## src/rtl/multi_operand_adder_if.sv

```systemverilog
// multi_operand_adder_if: start/operand/result bus between the adder controller and its host.
interface multi_operand_adder_if #(
  parameter int DATA_W  = 32,
  parameter int MAX_OPS = 4,
  parameter int ADDR_W  = 4
);
  localparam int CNT_W = $clog2(MAX_OPS + 1);
  logic              op_start;
  logic [CNT_W-1:0]  num_ops;
  logic [ADDR_W-1:0] dst_addr;
  logic              fifo_empty;
  logic [DATA_W-1:0] fifo_rdata;
  logic              fifo_read;
  logic              Register_we;
  logic [ADDR_W-1:0] reg_waddr;
  logic [DATA_W-1:0] out_result;
  logic              overflow;
  logic              op_busy;
  logic              op_done;
  modport master (
    output op_start, num_ops, dst_addr, fifo_empty, fifo_rdata,
    input  fifo_read, Register_we, reg_waddr, out_result, overflow, op_busy, op_done
  );
  modport slave (
    input  op_start, num_ops, dst_addr, fifo_empty, fifo_rdata,
    output fifo_read, Register_we, reg_waddr, out_result, overflow, op_busy, op_done
  );
endinterface

```

## src/rtl/multi_operand_adder.sv

```systemverilog
// multi_operand_adder: pops n operands from a FIFO, sums them and writes the result to a register file.
module multi_operand_adder #(
  parameter int DATA_W  = 32,
  parameter int MAX_OPS = 4,
  parameter int ADDR_W  = 4
) (
  input logic clk,
  input logic reset,
  multi_operand_adder_if.slave bus
);
  localparam int CNT_W = $clog2(MAX_OPS + 1);
  typedef enum logic [1:0] {IDLE, EXEC, OUT, DONE} state_t;
  state_t            state;
  logic [CNT_W-1:0]  n, issued, received, n_req;
  logic              rd_valid, ov;
  logic [DATA_W-1:0] acc;
  logic [ADDR_W-1:0] waddr;
  logic [DATA_W:0]   sum;
  assign n_req = bus.num_ops > CNT_W'(MAX_OPS) ? CNT_W'(MAX_OPS) : bus.num_ops;
  assign sum = {1'b0, acc} + {1'b0, bus.fifo_rdata};
  assign bus.fifo_read = state == EXEC && !bus.fifo_empty && issued < n;
  assign bus.Register_we = state == OUT;
  assign bus.op_done = state == DONE;
  assign bus.op_busy = state != IDLE;
  assign bus.out_result = acc;
  assign bus.overflow = ov;
  assign bus.reg_waddr = waddr;
  always_ff @(posedge clk) begin
    if (reset) begin
      state <= IDLE;
      n <= '0;
      issued <= '0;
      received <= '0;
      rd_valid <= 1'b0;
      acc <= '0;
      ov <= 1'b0;
      waddr <= '0;
    end else begin
      rd_valid <= bus.fifo_read;
      case (state)
        IDLE: if (bus.op_start) begin
          n <= n_req;
          waddr <= bus.dst_addr;
          acc <= '0;
          ov <= 1'b0;
          issued <= '0;
          received <= '0;
          state <= n_req != '0 ? EXEC : DONE;
        end
        EXEC: begin
          if (bus.fifo_read) issued <= issued + 1'b1;
          // data lags its read strobe by one cycle, so completion keys off arrivals
          if (rd_valid) begin
            acc <= sum[DATA_W-1:0];
            ov <= ov | sum[DATA_W];
            received <= received + 1'b1;
            if (received == n - 1'b1) state <= OUT;
          end
        end
        OUT: state <= DONE;
        default: state <= IDLE;
      endcase
    end
  end
endmodule

```

## src/flat_wrapper.sv

```systemverilog
// flat-port wrapper written by rule: the top's interface ports become plain ports
module multi_operand_adder_flat 
#(
  parameter int DATA_W  = 32,
  parameter int MAX_OPS = 4,
  parameter int ADDR_W  = 4
)
  (clk, reset, bus_op_start, bus_num_ops, bus_dst_addr, bus_fifo_empty, bus_fifo_rdata, bus_fifo_read, bus_Register_we, bus_reg_waddr, bus_out_result, bus_overflow, bus_op_busy, bus_op_done);
  multi_operand_adder_if #(.DATA_W(DATA_W), .MAX_OPS(MAX_OPS), .ADDR_W(ADDR_W)) bus_i ();
  input logic clk;
  input logic reset;
  input wire logic [$bits(bus_i.op_start)-1:0] bus_op_start;
  input wire logic [$bits(bus_i.num_ops)-1:0] bus_num_ops;
  input wire logic [$bits(bus_i.dst_addr)-1:0] bus_dst_addr;
  input wire logic [$bits(bus_i.fifo_empty)-1:0] bus_fifo_empty;
  input wire logic [$bits(bus_i.fifo_rdata)-1:0] bus_fifo_rdata;
  output wire logic [$bits(bus_i.fifo_read)-1:0] bus_fifo_read;
  output wire logic [$bits(bus_i.Register_we)-1:0] bus_Register_we;
  output wire logic [$bits(bus_i.reg_waddr)-1:0] bus_reg_waddr;
  output wire logic [$bits(bus_i.out_result)-1:0] bus_out_result;
  output wire logic [$bits(bus_i.overflow)-1:0] bus_overflow;
  output wire logic [$bits(bus_i.op_busy)-1:0] bus_op_busy;
  output wire logic [$bits(bus_i.op_done)-1:0] bus_op_done;
  assign bus_i.op_start = bus_op_start;
  assign bus_i.num_ops = bus_num_ops;
  assign bus_i.dst_addr = bus_dst_addr;
  assign bus_i.fifo_empty = bus_fifo_empty;
  assign bus_i.fifo_rdata = bus_fifo_rdata;
  assign bus_fifo_read = bus_i.fifo_read;
  assign bus_Register_we = bus_i.Register_we;
  assign bus_reg_waddr = bus_i.reg_waddr;
  assign bus_out_result = bus_i.out_result;
  assign bus_overflow = bus_i.overflow;
  assign bus_op_busy = bus_i.op_busy;
  assign bus_op_done = bus_i.op_done;
  multi_operand_adder #(.DATA_W(DATA_W), .MAX_OPS(MAX_OPS), .ADDR_W(ADDR_W)) u_core (.clk(clk), .reset(reset), .bus(bus_i));
endmodule
```

## config.mk

```make
export PLATFORM = asap7
export DESIGN_NAME = multi_operand_adder_flat
export DESIGN_NICKNAME = d
export VERILOG_FILES = /design/src/rtl/multi_operand_adder_if.sv /design/src/rtl/multi_operand_adder.sv /design/src/flat_wrapper.sv
export SDC_FILE = /design/constraint.sdc
export NUM_CORES = 1
export LEC_CHECK = 0
export ABC_AREA = 1
export BUFFER_PORTS_ARGS = -buffer_cell BUFx2_ASAP7_75t_R
export CAP_MARGIN = 15
export CORE_UTILIZATION = 55
export CORNER = WC
export DETAILED_ROUTE_END_ITERATION = 10
export PLACE_DENSITY = 0.81
export SYNTH_ARGS = -nofsm -noshare
export SYNTH_HDL_FRONTEND = slang
export SYNTH_SLANG_ARGS = --single-unit
```

## constraint.sdc

```tcl
# times in ps, capacitances in fF
create_clock -name clk -period 580 [get_ports clk]
set_clock_uncertainty 5 [all_clocks]
set_input_delay 116 -clock clk [delete_from_list [all_inputs] [get_ports clk]]
set_output_delay 116 -clock clk [all_outputs]
set_load 3 [all_outputs]
```

## asap7_excerpts/config.mk

```make
# Some lines of asap7/config.mk
# The design's config.mk overrides what is set with ?=.
export DONT_USE_CELLS          = *x1p*_ASAP7* *xp*_ASAP7*
export DONT_USE_CELLS          += SDF* ICG*
export PLACE_DENSITY ?= 0.60
export MIN_ROUTING_LAYER       ?= M2
export MIN_CLK_ROUTING_LAYER   ?= M4
export MAX_ROUTING_LAYER       ?= M7
```

## asap7_excerpts/tech.lef

```lef
# Some lines of asap7/lef/asap7_tech_1x_201209.lef
LAYER M2
  TYPE ROUTING ;
  DIRECTION HORIZONTAL ;
  WIDTH 0.018 ;
  PITCH 0.045 0.036 ;
END M2
LAYER M3
  TYPE ROUTING ;
  DIRECTION VERTICAL ;
  PITCH 0.036 ;
  WIDTH 0.018 ;
END M3
LAYER M4
  TYPE ROUTING ;
  DIRECTION HORIZONTAL ;
  PITCH 0.048 ;
  WIDTH 0.024 ;
END M4
LAYER M5
  TYPE ROUTING ;
  DIRECTION VERTICAL ;
  PITCH 0.048 ;
  WIDTH 0.024 ;
END M5
LAYER M6
  TYPE ROUTING ;
  DIRECTION HORIZONTAL ;
  PITCH 0.064 ;
  WIDTH 0.032 ;
END M6
LAYER M7
  TYPE ROUTING ;
  DIRECTION VERTICAL ;
  PITCH 0.064 ;
  WIDTH 0.032 ;
  TYPE ROUTING ;
  DIRECTION VERTICAL ;
END M7
# Some lines of asap7/lef/asap7sc7p5t_28_R_1x_220121a.lef
SITE asap7sc7p5t
  CLASS CORE ;
  SIZE 0.054 BY 0.270 ;
END asap7sc7p5t
```

## asap7_excerpts/setRC.tcl

```tcl
# Some lines of asap7/setRC.tcl
# kohm/um and fF/um, for estimates until the routed wires are extracted.
set_layer_rc -layer M2 -resistance 4.62311E-02 -capacitance 1.84542E-01
set_layer_rc -layer M3 -resistance 3.63251E-02 -capacitance 1.53955E-01
set_layer_rc -layer M4 -resistance 2.03083E-02 -capacitance 1.89434E-01
set_layer_rc -layer M5 -resistance 1.93005E-02 -capacitance 1.71593E-01
set_layer_rc -layer M6 -resistance 1.18619E-02 -capacitance 1.76146E-01
set_layer_rc -layer M7 -resistance 1.25311E-02 -capacitance 1.47030E-01
set_wire_rc -signal -resistance 3.23151E-02 -capacitance 1.73323E-01
set_wire_rc -clock -resistance 5.13971E-02 -capacitance 1.44549E-01
```

## asap7_excerpts/cells.lib

```liberty
/* Excerpt of the cell library that the flow read, with its values unchanged. It holds, for a
   selection of cell families, the type with the most total area after synthesis (run 1). Some cells
   of the worst setup path after synthesis (run 1) are included. Delay tables are given for some
   arcs of that path, cut to the rows and columns near its slews and loads. Where several tables fit
   an arc's edges, the slowest sets its delay; tables that set no delay on this path are left out.
   All files have the units and conditions of the first. Other cells, attributes and tables are
   omitted. */
/* asap7/lib/NLDM/asap7sc7p5t_AO_RVT_SS_nldm_211120.lib.gz */
library (asap7sc7p5t_AO_RVT_SS_nldm_211120) {
  delay_model : table_lookup;
  capacitive_load_unit (1,ff);
  leakage_power_unit : "1pW";
  time_unit : "1ps";
  voltage_unit : "1V";
  input_threshold_pct_fall : 50;
  input_threshold_pct_rise : 50;
  nom_temperature : 100;
  nom_voltage : 0.63;
  output_threshold_pct_fall : 50;
  output_threshold_pct_rise : 50;
  slew_lower_threshold_pct_fall : 10;
  slew_lower_threshold_pct_rise : 10;
  slew_upper_threshold_pct_fall : 90;
  slew_upper_threshold_pct_rise : 90;
  operating_conditions (PVT_0P63V_100C) {
    process : 1;
    temperature : 100;
    voltage : 0.63;
  }
  lu_table_template (delay_template_7x7_x1) {
    variable_1 : input_net_transition;
    variable_2 : total_output_net_capacitance;
  }
  cell (AOI21x1_ASAP7_75t_R) {
    area : 0.11664;
    leakage_power () {
      value : 1808.77;
    }
    pin (Y) {
      direction : output;
      function : "(!A1 * !B) + (!A2 * !B)";
      timing () {
        related_pin : "A2";
        timing_sense : negative_unate;
        timing_type : combinational;
        cell_rise (delay_template_7x7_x1) {
          index_1 ("10, 20, 40, 80");
          index_2 ("0.36, 0.72, 1.44");
          values ( \
            "13.9075, 16.2542, 20.8773", \
            "16.424, 18.8221, 23.4439", \
            "19.9613, 22.8421, 28.1972", \
            "24.6821, 28.2825, 34.9589" \
          );
        }
      }
    }
    pin (A1) {
      direction : input;
      capacitance : 1.02945;
      rise_capacitance : 1.02081;
      fall_capacitance : 1.02945;
    }
    pin (A2) {
      direction : input;
      capacitance : 0.885352;
      rise_capacitance : 0.885352;
      fall_capacitance : 0.883103;
    }
    pin (B) {
      direction : input;
      capacitance : 1.06635;
      rise_capacitance : 1.06635;
      fall_capacitance : 1.06424;
    }
  }
}
/* asap7/lib/NLDM/asap7sc7p5t_INVBUF_RVT_SS_nldm_220122.lib.gz */
library (asap7sc7p5t_INVBUF_RVT_SS_nldm_211120) {
  lu_table_template (delay_template_7x7_x1) {
    variable_1 : input_net_transition;
    variable_2 : total_output_net_capacitance;
  }
  cell (INVx1_ASAP7_75t_R) {
    area : 0.04374;
    pin (Y) {
      direction : output;
      function : "!A";
      timing () {
        related_pin : "A";
        timing_sense : negative_unate;
        timing_type : combinational;
        cell_fall (delay_template_7x7_x1) {
          index_1 ("20, 40");
          index_2 ("0.72, 1.44");
          values ( \
            "13.3213, 17.2632", \
            "17.9629, 23.5335" \
          );
        }
      }
    }
    pin (A) {
      direction : input;
      capacitance : 0.578766;
      rise_capacitance : 0.578766;
      fall_capacitance : 0.578112;
    }
  }
}
/* asap7/lib/NLDM/asap7sc7p5t_OA_RVT_SS_nldm_211120.lib.gz */
library (asap7sc7p5t_OA_RVT_SS_nldm_211120) {
  lu_table_template (delay_template_7x7_x1) {
    variable_1 : input_net_transition;
    variable_2 : total_output_net_capacitance;
  }
  cell (OAI21x1_ASAP7_75t_R) {
    area : 0.11664;
    pin (Y) {
      direction : output;
      function : "(!A1 * !A2) + (!B)";
      timing () {
        related_pin : "A1";
        timing_sense : negative_unate;
        timing_type : combinational;
        cell_rise (delay_template_7x7_x1) {
          index_1 ("10, 20, 40, 80");
          index_2 ("2.88, 5.76");
          values ( \
            "30.4519, 48.7132", \
            "33.5061, 51.8059", \
            "39.6214, 58.0573", \
            "51.4414, 71.398" \
          );
        }
      }
    }
    pin (A1) {
      direction : input;
      capacitance : 1.02824;
      rise_capacitance : 1.02824;
      fall_capacitance : 1.01848;
    }
    pin (A2) {
      direction : input;
      capacitance : 0.874367;
      rise_capacitance : 0.874367;
      fall_capacitance : 0.872499;
    }
    pin (B) {
      direction : input;
      capacitance : 1.16756;
      rise_capacitance : 1.16664;
      fall_capacitance : 1.16756;
    }
  }
}
/* asap7/lib/NLDM/asap7sc7p5t_SEQ_RVT_SS_nldm_220123.lib */
library (asap7sc7p5t_SEQ_RVT_SS_nldm_220123) {
  cell (DFFHQNx1_ASAP7_75t_R) {
    area : 0.2916;
    leakage_power () {
      value : 3148.24;
    }
    pin (QN) {
      direction : output;
      function : "IQN";
    }
    pin (CLK) {
      direction : input;
      capacitance : 0.446638;
      rise_capacitance : 0.446567;
      fall_capacitance : 0.446638;
    }
    pin (D) {
      direction : input;
      capacitance : 0.524726;
      rise_capacitance : 0.524726;
      fall_capacitance : 0.518657;
    }
    ff (IQN,IQNN) {
      clocked_on : "CLK";
      next_state : "!D";
    }
  }
}
/* asap7/lib/NLDM/asap7sc7p5t_SIMPLE_RVT_SS_nldm_211120.lib.gz */
library (asap7sc7p5t_SIMPLE_RVT_SS_nldm_211120) {
  lu_table_template (delay_template_7x7_x1) {
    variable_1 : input_net_transition;
    variable_2 : total_output_net_capacitance;
  }
  cell (FAx1_ASAP7_75t_R) {
    area : 0.20412;
    pin (CON) {
      direction : output;
      function : "(!A * !B) + (!A * !CI) + (!B * !CI)";
      timing () {
        related_pin : "CI";
        timing_sense : negative_unate;
        timing_type : combinational;
        when : "(!A * B)";
        cell_rise (delay_template_7x7_x1) {
          index_1 ("20, 40");
          index_2 ("1.44, 2.88");
          values ( \
            "41.5366, 60.1928", \
            "47.5405, 66.3862" \
          );
        }
      }
    }
    pin (SN) {
      direction : output;
      function : "(A * B * !CI) + (A * !B * CI) + (!A * B * CI) + (!A * !B * !CI)";
    }
    pin (A) {
      direction : input;
      capacitance : 1.68142;
      rise_capacitance : 1.68142;
      fall_capacitance : 1.67812;
    }
    pin (B) {
      direction : input;
      capacitance : 1.83977;
      rise_capacitance : 1.83875;
      fall_capacitance : 1.83977;
    }
    pin (CI) {
      direction : input;
      capacitance : 1.3961;
      rise_capacitance : 1.3915;
      fall_capacitance : 1.3961;
    }
  }
  cell (NAND2x1_ASAP7_75t_R) {
    area : 0.08748;
    leakage_power () {
      value : 1019.9;
    }
    pin (Y) {
      direction : output;
      function : "(!A) + (!B)";
    }
    pin (A) {
      direction : input;
      capacitance : 0.924899;
      rise_capacitance : 0.924899;
      fall_capacitance : 0.89242;
    }
    pin (B) {
      direction : input;
      capacitance : 0.924444;
      rise_capacitance : 0.924352;
      fall_capacitance : 0.924444;
    }
  }
  cell (NOR2x1_ASAP7_75t_R) {
    area : 0.08748;
    leakage_power () {
      value : 1352.53;
    }
    pin (Y) {
      direction : output;
      function : "(!A * !B)";
      timing () {
        related_pin : "A";
        timing_sense : negative_unate;
        timing_type : combinational;
        cell_fall (delay_template_7x7_x1) {
          index_1 ("40, 80, 160, 320");
          index_2 ("0.72, 1.44");
          values ( \
            "23.6587, 28.3449", \
            "32.5823, 38.8807", \
            "45.3184, 54.0087", \
            "63.9678, 75.7201" \
          );
        }
      }
    }
    pin (A) {
      direction : input;
      capacitance : 0.940205;
      rise_capacitance : 0.913092;
      fall_capacitance : 0.940205;
    }
    pin (B) {
      direction : input;
      capacitance : 0.955654;
      rise_capacitance : 0.955654;
      fall_capacitance : 0.953931;
    }
  }
}
```

**After elaboration in Yosys (flattened, before gate mapping)**

Index checks and enable logic that the tools add are counted.

- Output and inout port bits: 41
- Input port bits: 43
- Logic and storage cells: 51
- Flip-flop bits (word level): 49

- Equal/unequal tests: 8
- Add/subtract/negate cells: 4
- Bitwise logic cells: 1
- Reduce and logical (&&, ||, !) cells: 11
- $lt $le $gt $ge: 2
- Mux-type cells: 17

Operators with widths:

| operator | number |
|---|---|
| two-way mux 32 bit | 2 |
| one-hot mux 32 bit (2 select lines) | 1 |
| adder 32 x 32 -> 33 bit | 1 |
| two-way mux 3 bit | 4 |
| one-hot mux 3 bit (2 select lines) | 2 |
| AND reduction 3 bit | 3 |
| two-way mux 2 bit | 4 |
| adder 3 x 1 -> 3 bit (second input constant) | 2 |
| one-hot mux 2 bit (3 select lines) | 1 |
| equality test 2 bit (second input constant) | 2 |
| != test 2 x 1 -> 1 bit (second input constant) | 2 |
| != test 2 bit (second input constant) | 2 |
| nonzero test 2 bit | 2 |
| equality test 3 bit | 1 |
| > comparator 3 bit (second input constant) | 1 |
| < comparator 3 bit | 1 |
| nonzero test 3 bit | 1 |
| subtractor 3 x 1 -> 3 bit (second input constant) | 1 |
| equality test 2 x 1 -> 1 bit (second input constant) | 1 |
| logical AND 1 bit | 2 |
| logical NOT 2 bit | 1 |
| two-way mux 1 bit | 2 |
| one-hot mux 1 bit (2 select lines) | 1 |
| AND reduction 2 bit | 1 |
| 2 further kinds | 2 |

**Logic depth before layout (Yosys ltp)**

Gate-level depths: netlist (run 1).

- Depth in word-level cells: 6
- Depth in mapped cells: 13
- Depth with buffers taken out: 13

**Worst setup path after synthesis (run 1)**

Ideal clock, no wire load.

- Path kind: input-to-reg
- Start point: input bus_fifo_rdata[0]
- End point: register u_core.acc[20], in the netlist u_core.bus.out_result[20]
- Stages: 11
- Path buffers: 0
- Data arrival time: 451.5 ps
- Setup time: 29.9 ps
- Required time: 545.1 ps
- Slack: 93.6 ps
- Path through: NAND2x1 -> INVx1 -> FAx1 -> NOR2x1 -> OAI21x1 -> NOR2x1 -> OAI21x1 -> OAI21x1 -> AOI21x1 -> OAI21x1 -> AOI21x1

- Longest elaborated chain between the ends: 3

RTL lines:

| what | line | source |
|---|---|---|
| start, declared | flat_wrapper.sv:16 | `input wire logic [$bits(bus_i.fifo_rdata)-1:0] bus_fifo_rdata;` |
| adder 32 x 32 -> 33 bit | multi_operand_adder.sv:20 | `assign sum = {1'b0, acc} + {1'b0, bus.fifo_rdata};` |
| two-way mux 32 bit | multi_operand_adder.sv:53 | `if (rd_valid) begin` |
| one-hot mux 32 bit (2 select lines) | multi_operand_adder.sv:40 | `case (state)` |
| end signal, assigned | multi_operand_adder.sv:54 | `acc <= sum[DATA_W-1:0];` |
| end, declared | multi_operand_adder.sv:16 | `logic [DATA_W-1:0] acc;` |

No other way between the ends. The select of a mux whose other input is x is not followed.
A chain may end at the register's enable or synchronous reset.

**Final worst setup path (run 1)**

- Start point: register u_core.state[0]
- End point: output bus_fifo_read

- Longest elaborated chain between the ends: 3

RTL lines:

| what | line | source |
|---|---|---|
| start, declared | multi_operand_adder.sv:13 | `state_t state;` |
| start signal, assigned | multi_operand_adder.sv:48 | `state <= n_req != '0 ? EXEC : DONE;` |
| equality test 2 x 1 -> 1 bit | multi_operand_adder.sv:21 | `assign bus.fifo_read = state == EXEC && !bus.fifo_empty && issued < n;` |
| logical AND 1 bit (2 in a row) | multi_operand_adder.sv:21 |  |
| end, declared | flat_wrapper.sv:17 | `output wire logic [$bits(bus_i.fifo_read)-1:0] bus_fifo_read;` |

No other way between the ends.

**Cells and area after synthesis (run 1), for the excerpt's cell types**

Cells by type:

| cell type | number | area of all instances (um^2) |
|---|---|---|
| DFFHQNx1 | 49 | 14.288 |
| AOI21x1 | 121 | 14.113 |
| NAND2x1 | 125 | 10.935 |
| NOR2x1 | 102 | 8.923 |
| OAI21x1 | 59 | 6.882 |
| INVx1 | 107 | 4.680 |
| FAx1 | 1 | 0.204 |
| other types (26) | 184 | 20.135 |
| all cells | 748 | 80.161 |

**Cell delays on the worst setup path before layout (run 1)**

Ideal clock, no wire load.

- Path kind: input-to-reg
- Arrival at the input port: 116.0 ps

Arc by arc:

| cell type | timing arc | transitions | input slew (ps) | output load (fF) | arc delay (ps) |
|---|---|---|---|---|---|
| NAND2x1 | A -> Y | fall -> rise | 0.0 | 1.95 | 21.5 |
| INVx1 | A -> Y | rise -> fall | 38.2 | 1.40 | 22.6 |
| FAx1 | CI -> CON | fall -> rise | 23.4 | 2.42 | 55.2 |
| NOR2x1 | A -> Y | rise -> fall | 103.9 | 0.87 | 37.9 |
| OAI21x1 | A2 -> Y | fall -> rise | 36.8 | 2.34 | 33.5 |
| NOR2x1 | B -> Y | rise -> fall | 47.6 | 1.89 | 30.3 |
| OAI21x1 | A1 -> Y | fall -> rise | 31.0 | 3.83 | 43.0 |
| OAI21x1 | A2 -> Y | rise -> fall | 67.1 | 1.76 | 29.2 |
| AOI21x1 | A2 -> Y | fall -> rise | 32.9 | 1.17 | 24.6 |
| OAI21x1 | B -> Y | rise -> fall | 31.4 | 0.88 | 20.0 |
| AOI21x1 | A2 -> Y | fall -> rise | 21.1 | 0.52 | 17.7 |

- Data arrival time: 451.5 ps
- Required time: 545.1 ps
- Slack: 93.6 ps

==> results of run 1 <==
## placed cells by master, fill, tap and decap left out
cell type and n:
AO22x1 2, BUFx2 86, BUFx4 5, OAI21x1 59
INVx1 106, OR2x2 6, INVx2 25, XNOR2x2 8
OAI22x1 1, OA21x2 10, FAx1 1, OR2x4 1
AOI22x1 1, AOI21x1 121, AOI211x1 1, AO221x1 1
BUFx5 1, AO21x1 20, AND3x1 8, AND2x2 19
XOR2x2 32, NOR2x2 5, CKINVDCx5p33 1, NAND3x1 7
MAJx2 1, DFFHQNx1 49, OR3x1 8, NOR2x1 102
INVx5 1, NAND2x2 5, OA211x2 3, NAND2x1 125
CKINVDCx6p67 1, AO32x1 3
## logic make-up (layout without fill, tap and decap cells)
kind of cell,Yosys count,count (layout),synth area share
DFF,49,49,0.1782
AOI/OAI and AO/OA,222,222,0.3161
xor gates and xnor gates,40,40,0.08003
buffers and inverters,149,226,0.09531
and+or+nand+nor,286,286,0.3261
adders and majority gates,2,2,0.004183
## routing by layer
layer,wire (um),up-vias
M3,763,286
M7,0,-
M4,154,48
M5,41,0
M6,0,0
M1,-,2506
M2,603,3177
## area by class of cell
cell class	count	area, um2	area share
Timing Repair Buffer	87	6.386	0.07187
Clock buffer	5	0.5103	0.005743
Tap cell	88	2.566	0.02888
Multi-Input combinational cell	550	58.23	0.6554
Inverter	131	6.094	0.06859
Clock inverter	3	0.7727	0.008697
Sequential cell	49	14.29	0.1608
## registers in the layout, indices dropped and copies added (netlist names)
name,cells
u_core.bus.out_result,32
u_core.bus.overflow,1
u_core.rd_valid,1
u_core.received,3
u_core.n,3
u_core.state,2
u_core.bus.reg_waddr,4
u_core.issued,3
## final timing paths
path / endpoint / slack [ps] / startpoint / cells after the start
setup reg to reg: u_core.bus.out_result[20] / 73 / u_core.bus.out_result[0] / 12
hold reg to reg: u_core.issued[1] / 99 / u_core.issued[1] / 2
hold / removal: u_core.bus.reg_waddr[3] / 48 / bus_dst_addr[3] / 2
setup / recovery: bus_fifo_read / 60 / u_core.state[0] / 5
## Yosys cell counts
library cell / number / share of area
NAND2x1: 125 / 0.14
AOI21x1: 121 / 0.18
INVx1: 107 / 0.058
NOR2x1: 102 / 0.11
OAI21x1: 59 / 0.086
DFFHQNx1: 49 / 0.18
XOR2x2: 32 / 0.064
INVx2: 24 / 0.017
AO21x1: 20 / 0.022
AND2x2: 19 / 0.021
BUFx2: 13 / 0.012
OA21x2: 10 / 0.013
AND3x1: 8 / 0.0087
OR3x1: 8 / 0.0087
XNOR2x2: 8 / 0.016
NAND3x1: 7 / 0.014
OR2x2: 6 / 0.0065
NAND2x2: 5 / 0.0091
NOR2x2: 5 / 0.0091
AO32x1: 3 / 0.0044
OA211x2: 3 / 0.0044
AO22x1: 2 / 0.0033
BUFx6f: 2 / 0.0036
AO221x1: 1 / 0.0018
AOI211x1: 1 / 0.0022
AOI22x1: 1 / 0.0018
BUFx3: 1 / 0.0011
BUFx4f: 1 / 0.0015
BUFx5: 1 / 0.0015
FAx1: 1 / 0.0025
MAJx2: 1 / 0.0016
OAI22x1: 1 / 0.0018
OR2x4: 1 / 0.0015
## power by group through the flow
| stage | Clock [mW] | Combinational (mW) | Sequential [mW] |
|---|---|---|---|
| floorplan | 0 | 0.0405 | 0.0857 |
| global placement | 0 | 0.0512 | 0.0859 |
| detailed placement | 0 | 0.0515 | 0.0859 |
| CTS | 0.0483 | 0.0516 | 0.0824 |
| global route | 0.0506 | 0.0539 | 0.0826 |
| finish | 0.0477 | 0.0514 | 0.0824 |
==> out/results.ini, run 1 <==
[floorplan]
core_um2=143.1
io_pins=84
core.rowCount=44
die_area_um2=198.0
die_x_um=14.07
start_util=0.5603
die_y_um=14.07

[synthesis]
synth.avg_cell_area_um2=0.1072
seq_area_frac_synth=0.1782
syn-cell-area_um2=80.16
yosys_register_bits=49
synthCells=748
synth.net_count=792
ys_types=33
yosys_warnings=1

[placed_design]
gp_congestion=0.6089
dp_hpwl_mm=1.331
port_buffers=83
placed_cells=905
pre_cts_ws_ps=27.77
place_area_um2=87.57

[clocking]
clock_tree.buffer_depth=2
post_cts_resized=0
cts_hold_buf=0
htree_levels=2
tritoncts=done
cts_root_buf=BUFx4
clk_pin_slew_ps=52
clk_latency_ps=92
postCtsSetupRepairBufs=0
cts_made_buffers=5
clock_sinks=49

[global_route]
grt_use_m4=0.03440
grt_max_degree=33
grt_usage=0.09908
m3_usage=0.2030
m2_usage=0.2193
busiest_layer=M2
grt_first_pass_wirelength_mm=2.525
grt_pass1_vias=5693
grt_overflow=0

[pwr]
p_leak_nw=1119
clock_power_share=0.263
ir_drop_v=0.001106
swShare=0.3556
p_total_mw=0.1816
seqPwrFrac=0.454
internal_power_mw=0.1159
p_comb_frac=0.283
power.density_nw_per_um2=2044
p_sw_mw=0.06457

[worst_setup_path]
max_stage_delay_ps=105
slowest_stage=DFFHQNx1
crit_type=reg -> out
arrival_ps=399
start_kind=register
crit_fanout=5
critPathBufInv=2
cp.required_ps=459
end_kind=primary output
path_cells=INVx1, NAND2x1, NOR2x1, OA21x2, BUFx2
critPathTopFamily=flip-flops

[sta]
worst_slack_ps=60.04
setup_viol=0
hold_viol=0
maxSlewHeadroom=0.3440
min_period_over_period=0.8965
fmax_mhz=1923
fin_tns_setup_ps=0
worstMarginPinSlew_ps=209.9
slew_viol_final=0
whs_ps=48.00
grt_setup_unrepaired=no
fin_crit_ps=520.0

[routing]
ant_nets=0
vias=6017
drtIter0Drc=93
wl_per_cell_um=1.713
drt_wl_total_mm=1.564
drc=0
vias_per_cell=6.590
drt-pass1-iter-count=4

[final_layout]
layout.nets=868
final_cells=913
fill_cells=841
num_antenna_cells=0
final_util=0.6211
stdcell_area_um2=88.85
syn_to_final_growth_pct=10.84
drive_gt1_frac=0.2545

[min_path]
hp-class=in -> reg

[run]
cap_violations=0

[run_status]
outcome=finished, final reports clean

No activity file was read; power rests on OpenSTA's default activity.
==> run 2: changes to the inputs <==
--- a/config.mk
+++ b/config.mk
@@ -11,7 +11,7 @@
 export CORE_UTILIZATION = 55
 export CORNER = WC
 export DETAILED_ROUTE_END_ITERATION = 10
-export PLACE_DENSITY = 0.81
+export PLACE_DENSITY = 0.77
 export SYNTH_ARGS = -nofsm -noshare
 export SYNTH_HDL_FRONTEND = slang
 export SYNTH_SLANG_ARGS = --single-unit
==> run 2 against run 1 <==
Critical path depth did not move. Utilization did not move. Die area did not move. Global-route usage rose by 0.58 points. Final cell count did not move. Register-to-register slack got worse by 5 ps.
==> out/results.ini, run 2 (synthesized netlist as in run 1, its figures left out) <==
[clocking]
post_cts_resized=0
clk_latency_ps=93
cts_made_buffers=5
cts_hold_buf=0
clock_tree.buffer_depth=2
postCtsSetupRepairBufs=0
clk_pin_slew_ps=50
tritoncts=done
cts_root_buf=BUFx4
clock_sinks=49
htree_levels=2

[global_route]
grt_pass1_vias=6017
grt_overflow=0
grt_first_pass_wirelength_mm=2.694
grt_max_degree=33
grt_usage=0.1049

[floorplan]
die_y_um=14.07
start_util=0.5603
core.rowCount=44
die_area_um2=198.0
die_x_um=14.07
io_pins=84
core_um2=143.1

[routing]
vias=6123
wl_m3_um=840
drtIter0Drc=24
wl_m4_um=160
drt-m2-wl_um=600
drc=0
drt-pass1-iter-count=3
drt_wl_total_mm=1.645
wl_per_cell_um=1.802
vias_per_cell=6.706
ant_nets=0

[final_layout]
syn_to_final_growth_pct=10.84
largest_reg_flops=32
final_cells=913
drive_gt1_frac=0.2545
num_antenna_cells=0
layout.nets=868
final_cell_mix=125 x NAND2x1, 121 x AOI21x1, 106 x INVx1, 102 x NOR2x1, 86 x BUFx2
final_common_cell=NAND2x1

[placed_design]
port_buffers=83
placed_cells=905
gp_congestion=0.6102
dp_hpwl_mm=1.395

[worst_setup_path]
arrival_ps=393
crit_fanout=5
start_kind=register
end_kind=primary output
r2r-end=u_core.bus.out_result[20]
rr_worst_depth=12
cp.required_ps=459
crit_type=reg -> out
worstReg2RegStart=u_core.bus.out_result[0]
cp-startpoint=u_core.state[0]
reg2reg_slack_ps=68

[pwr]
power.density_nw_per_um2=2053
p_leak_nw=1119
ir_drop_v=0.001087

[min_path]
holdPathStages=2
min_to=u_core.bus.reg_waddr[0]
min-delay-start=bus_dst_addr[0]
hp-class=in -> reg

[sta]
slew_viol_final=0
maxSlewHeadroom=0.3235
fin_crit_ps=514.3
setup_viol=0
grt_setup_unrepaired=no
hold_viol=0
worstMarginPinSlew_ps=216.5
min_period_over_period=0.8867
fmax_mhz=1944
fin_tns_setup_ps=0

[run]
cap_violations=0

[run_status]
outcome=finished, final reports clean

==> run 2: cell counts in the layout (fill, tap and decap cells not counted) <==
No cell type changed its count.
==> run 2: how the worst max path moves through the flow <==
| stage | cells after the start | end |
|---|---|---|
| floorplan | 11 | u_core.bus.out_result[20] |
| global placement | 12 | u_core.bus.out_result[20] |
| detailed placement | 12 | u_core.bus.out_result[20] |
| CTS | 5 | bus_fifo_read |
| global route | 5 | bus_fifo_read |
| finish | 5 | bus_fifo_read |
==> run 2: final cells by class <==
type	instances	area, um2
clock buffers	5	0.5103
clock inverters	3	0.7727
fillers	799	54.21
inverters	131	6.094
multi-input cells	550	58.23
flip-flops and latches	49	14.29
well taps	88	2.566
repair buffers	87	6.386
==> run 2: routing by layer <==
layer / track usage / up-vias / share of wire
M7: 0 / - / 0
M6: 0 / 0 / 0
M5: 0.02239 / 0 / 0.027
M4: 0.03723 / 51 / 0.097
M3: 0.2264 / 294 / 0.51
M2: 0.2201 / 3272 / 0.36
M1: - / 2506 / -
==> run 2: critical path, cell delays in order, from the launching register on <==
cell and delay (ps):
DFFHQNx1 103, INVx1 39, NAND2x1 47, NOR2x1 31, OA21x2 39, BUFx2 41
==> run 2: per-stage QoR <==
step	hold WS (ps)	utilization	cell area [um2]	worst slack, ps	power [mW]
final	47.20	0.6211	88.85	65.72	0.1824
after global routing	40.93	0.6211	88.85	46.79	0.1883
after CTS	45.46	0.6211	88.85	62.80	0.1834
after detailed placement	102.6	0.6121	87.57	30.20	0.1375
after global placement	99.47	0.6121	87.57	33.16	0.1369
after floorplan	92.78	-	80.16	93.60	0.1263
==> run 2: where the power goes <==
group / switching (mW) / internal, mW
Sequential: 0.00147 / 0.0809
Clock: 0.0325 / 0.0158
Combinational: 0.0314 / 0.0192
==> run 3: changes to the inputs <==
==> constraint.sdc (replaced) <==
# times in ps, capacitances in fF
create_clock -name clk -period 610 [get_ports clk]
set_clock_uncertainty 5 [all_clocks]
set_input_delay 122 -clock clk [delete_from_list [all_inputs] [get_ports clk]]
set_output_delay 122 -clock clk [all_outputs]
set_load 3 [all_outputs]
==> run 3 against run 2 <==
Design area barely moved. Sequential share of layout area barely moved. Via count fell by 0.11%. Sequential power fell by 5.0%. Clock-buffer cell count did not move. Highest routed layer unchanged. Flip-flop and latch count did not move. Total power fell by 5.0%. Register-to-register slack improved by 30 ps.
==> out/results.ini, run 3 (synthesized netlist as in run 1, its figures left out) <==
[run_status]
outcome=finished, final reports clean

[clocking]
cts_hold_buf=0
clock_tree.buffer_depth=2
clk_pin_slew_ps=56
clock_sinks=49
postCtsSetupRepairBufs=0
post_cts_resized=0
cts_made_buffers=5
tritoncts=done
htree_levels=2
cts_root_buf=BUFx4
clk_latency_ps=94

[routing]
ant_nets=0
vias_per_cell=6.691
drc=0
drtIter0Drc=59
drt_wl_total_mm=1.639
vias=6116
drt-pass1-iter-count=4
wl_per_cell_um=1.793

[floorplan]
io_pins=84
die_x_um=14.07
core.rowCount=44
core_um2=143.1
die_y_um=14.07
start_util=0.5603
die_area_um2=198.0

[final_layout]
layout.nets=869
stdcell_area_um2=88.91
fill_cells=794
final_cell_mix=125 x NAND2x1, 121 x AOI21x1, 106 x INVx1, 102 x NOR2x1, 87 x BUFx2
largest_reg_flops=32
final_cells=914
syn_to_final_growth_pct=10.91
drive_gt1_frac=0.2554
num_antenna_cells=0
final_common_cell=NAND2x1

[sta]
fmax_mhz=1901
slew_viol_final=0
worstMarginPinSlew_ps=206.7
min_period_over_period=0.8622
setup_viol=0
grt_setup_unrepaired=no
hold_viol=0
fin_crit_ps=526.0
fin_tns_setup_ps=0
maxSlewHeadroom=0.3540

[pwr]
ir_drop_v=0.0009679
p_leak_nw=1120
p_total_mw=0.1733
power.density_nw_per_um2=1949

[worst_setup_path]
rr_worst_depth=8
arrival_ps=399
crit_type=reg -> out
start_kind=register
end_kind=primary output
crit_fanout=5
cp.required_ps=483

[global_route]
grt_max_degree=33
grt_usage=0.1042
grt_pass1_vias=6033
grt_first_pass_wirelength_mm=2.675
grt_overflow=0

[min_path]
hp-class=in -> reg
holdPathStages=2

[placed_design]
dp_hpwl_mm=1.400
gp_congestion=0.6147
placed_cells=906
place_area_um2=87.64
port_buffers=83

[run]
cap_violations=0

-- run 3: cell count changes in the layout (fill, tap and decap cells not counted) --
| cell | before | now |
|---|---|---|
| CKINVDCx5p33 | 1 | 2 |
| INVx5 | 1 | 0 |
| INVx6 | 0 | 1 |
| CKINVDCx6p67 | 1 | 0 |
| BUFx2 | 86 | 87 |
-- run 3: report_power, final --
group | switching [mW] | internal [mW] | total (mW) | leakage [nW]
clock network | 0.0307 | 0.0149 | 0.0456 | 14.2
registers | 0.00139 | 0.0769 | 0.0784 | 125
logic | 0.0300 | 0.0183 | 0.0493 | 980
total | 0.0621 | 0.110 | 0.173 | 1120
-- run 3: final timing paths --
path / from / to / slack [ps]
max reg2reg: u_core.state[0] / u_core.bus.out_result[24] / 98
min reg2reg: u_core.issued[1] / u_core.issued[1] / 102
min: bus_dst_addr[2] / u_core.bus.reg_waddr[2] / 51
max: u_core.state[0] / bus_fifo_read / 84
-- run 3: critical path, stage by stage, from the launching register on --
cell,delay [ps]
DFFHQNx1,107
INVx1,39
NAND2x1,46
NOR2x1,30
OA21x2,39
BUFx2,41
-- run 3: final cells by class --
cell class | instances | area [um2] | share of cell area
Sequential cell | 49 | 14.29 | 0.1607
Multi-Input combinational cell | 550 | 58.23 | 0.6550
Inverter | 131 | 6.094 | 0.06855
Clock buffer | 5 | 0.5103 | 0.005740
Tap cell | 88 | 2.566 | 0.02886
Timing Repair Buffer | 88 | 6.459 | 0.07265
Clock inverter | 3 | 0.7582 | 0.008527
-- run 3: per-stage QoR --
stage | worst slack (ps) | hold slack [ps] | utilization
after detailed placement | 54.18 | 100.9 | 0.6126
after global placement | 61.10 | 99.17 | 0.6126
after floorplan | 117.6 | 92.78 | -
after CTS | 86.14 | 51.78 | 0.6215
final | 84.04 | 51.17 | 0.6215
after global routing | 69.21 | 46.48 | 0.6215
-- run 3: metal layers --
layer,share of wire,wire length [um],up-vias,GRT usage
M1,-,-,2508,-
M2,0.37,609,3252,0.2235
M3,0.50,821,305,0.2202
M4,0.096,158,51,0.03602
M5,0.030,49,0,0.02386
M6,0,0,0,0
M7,0,0,-,0
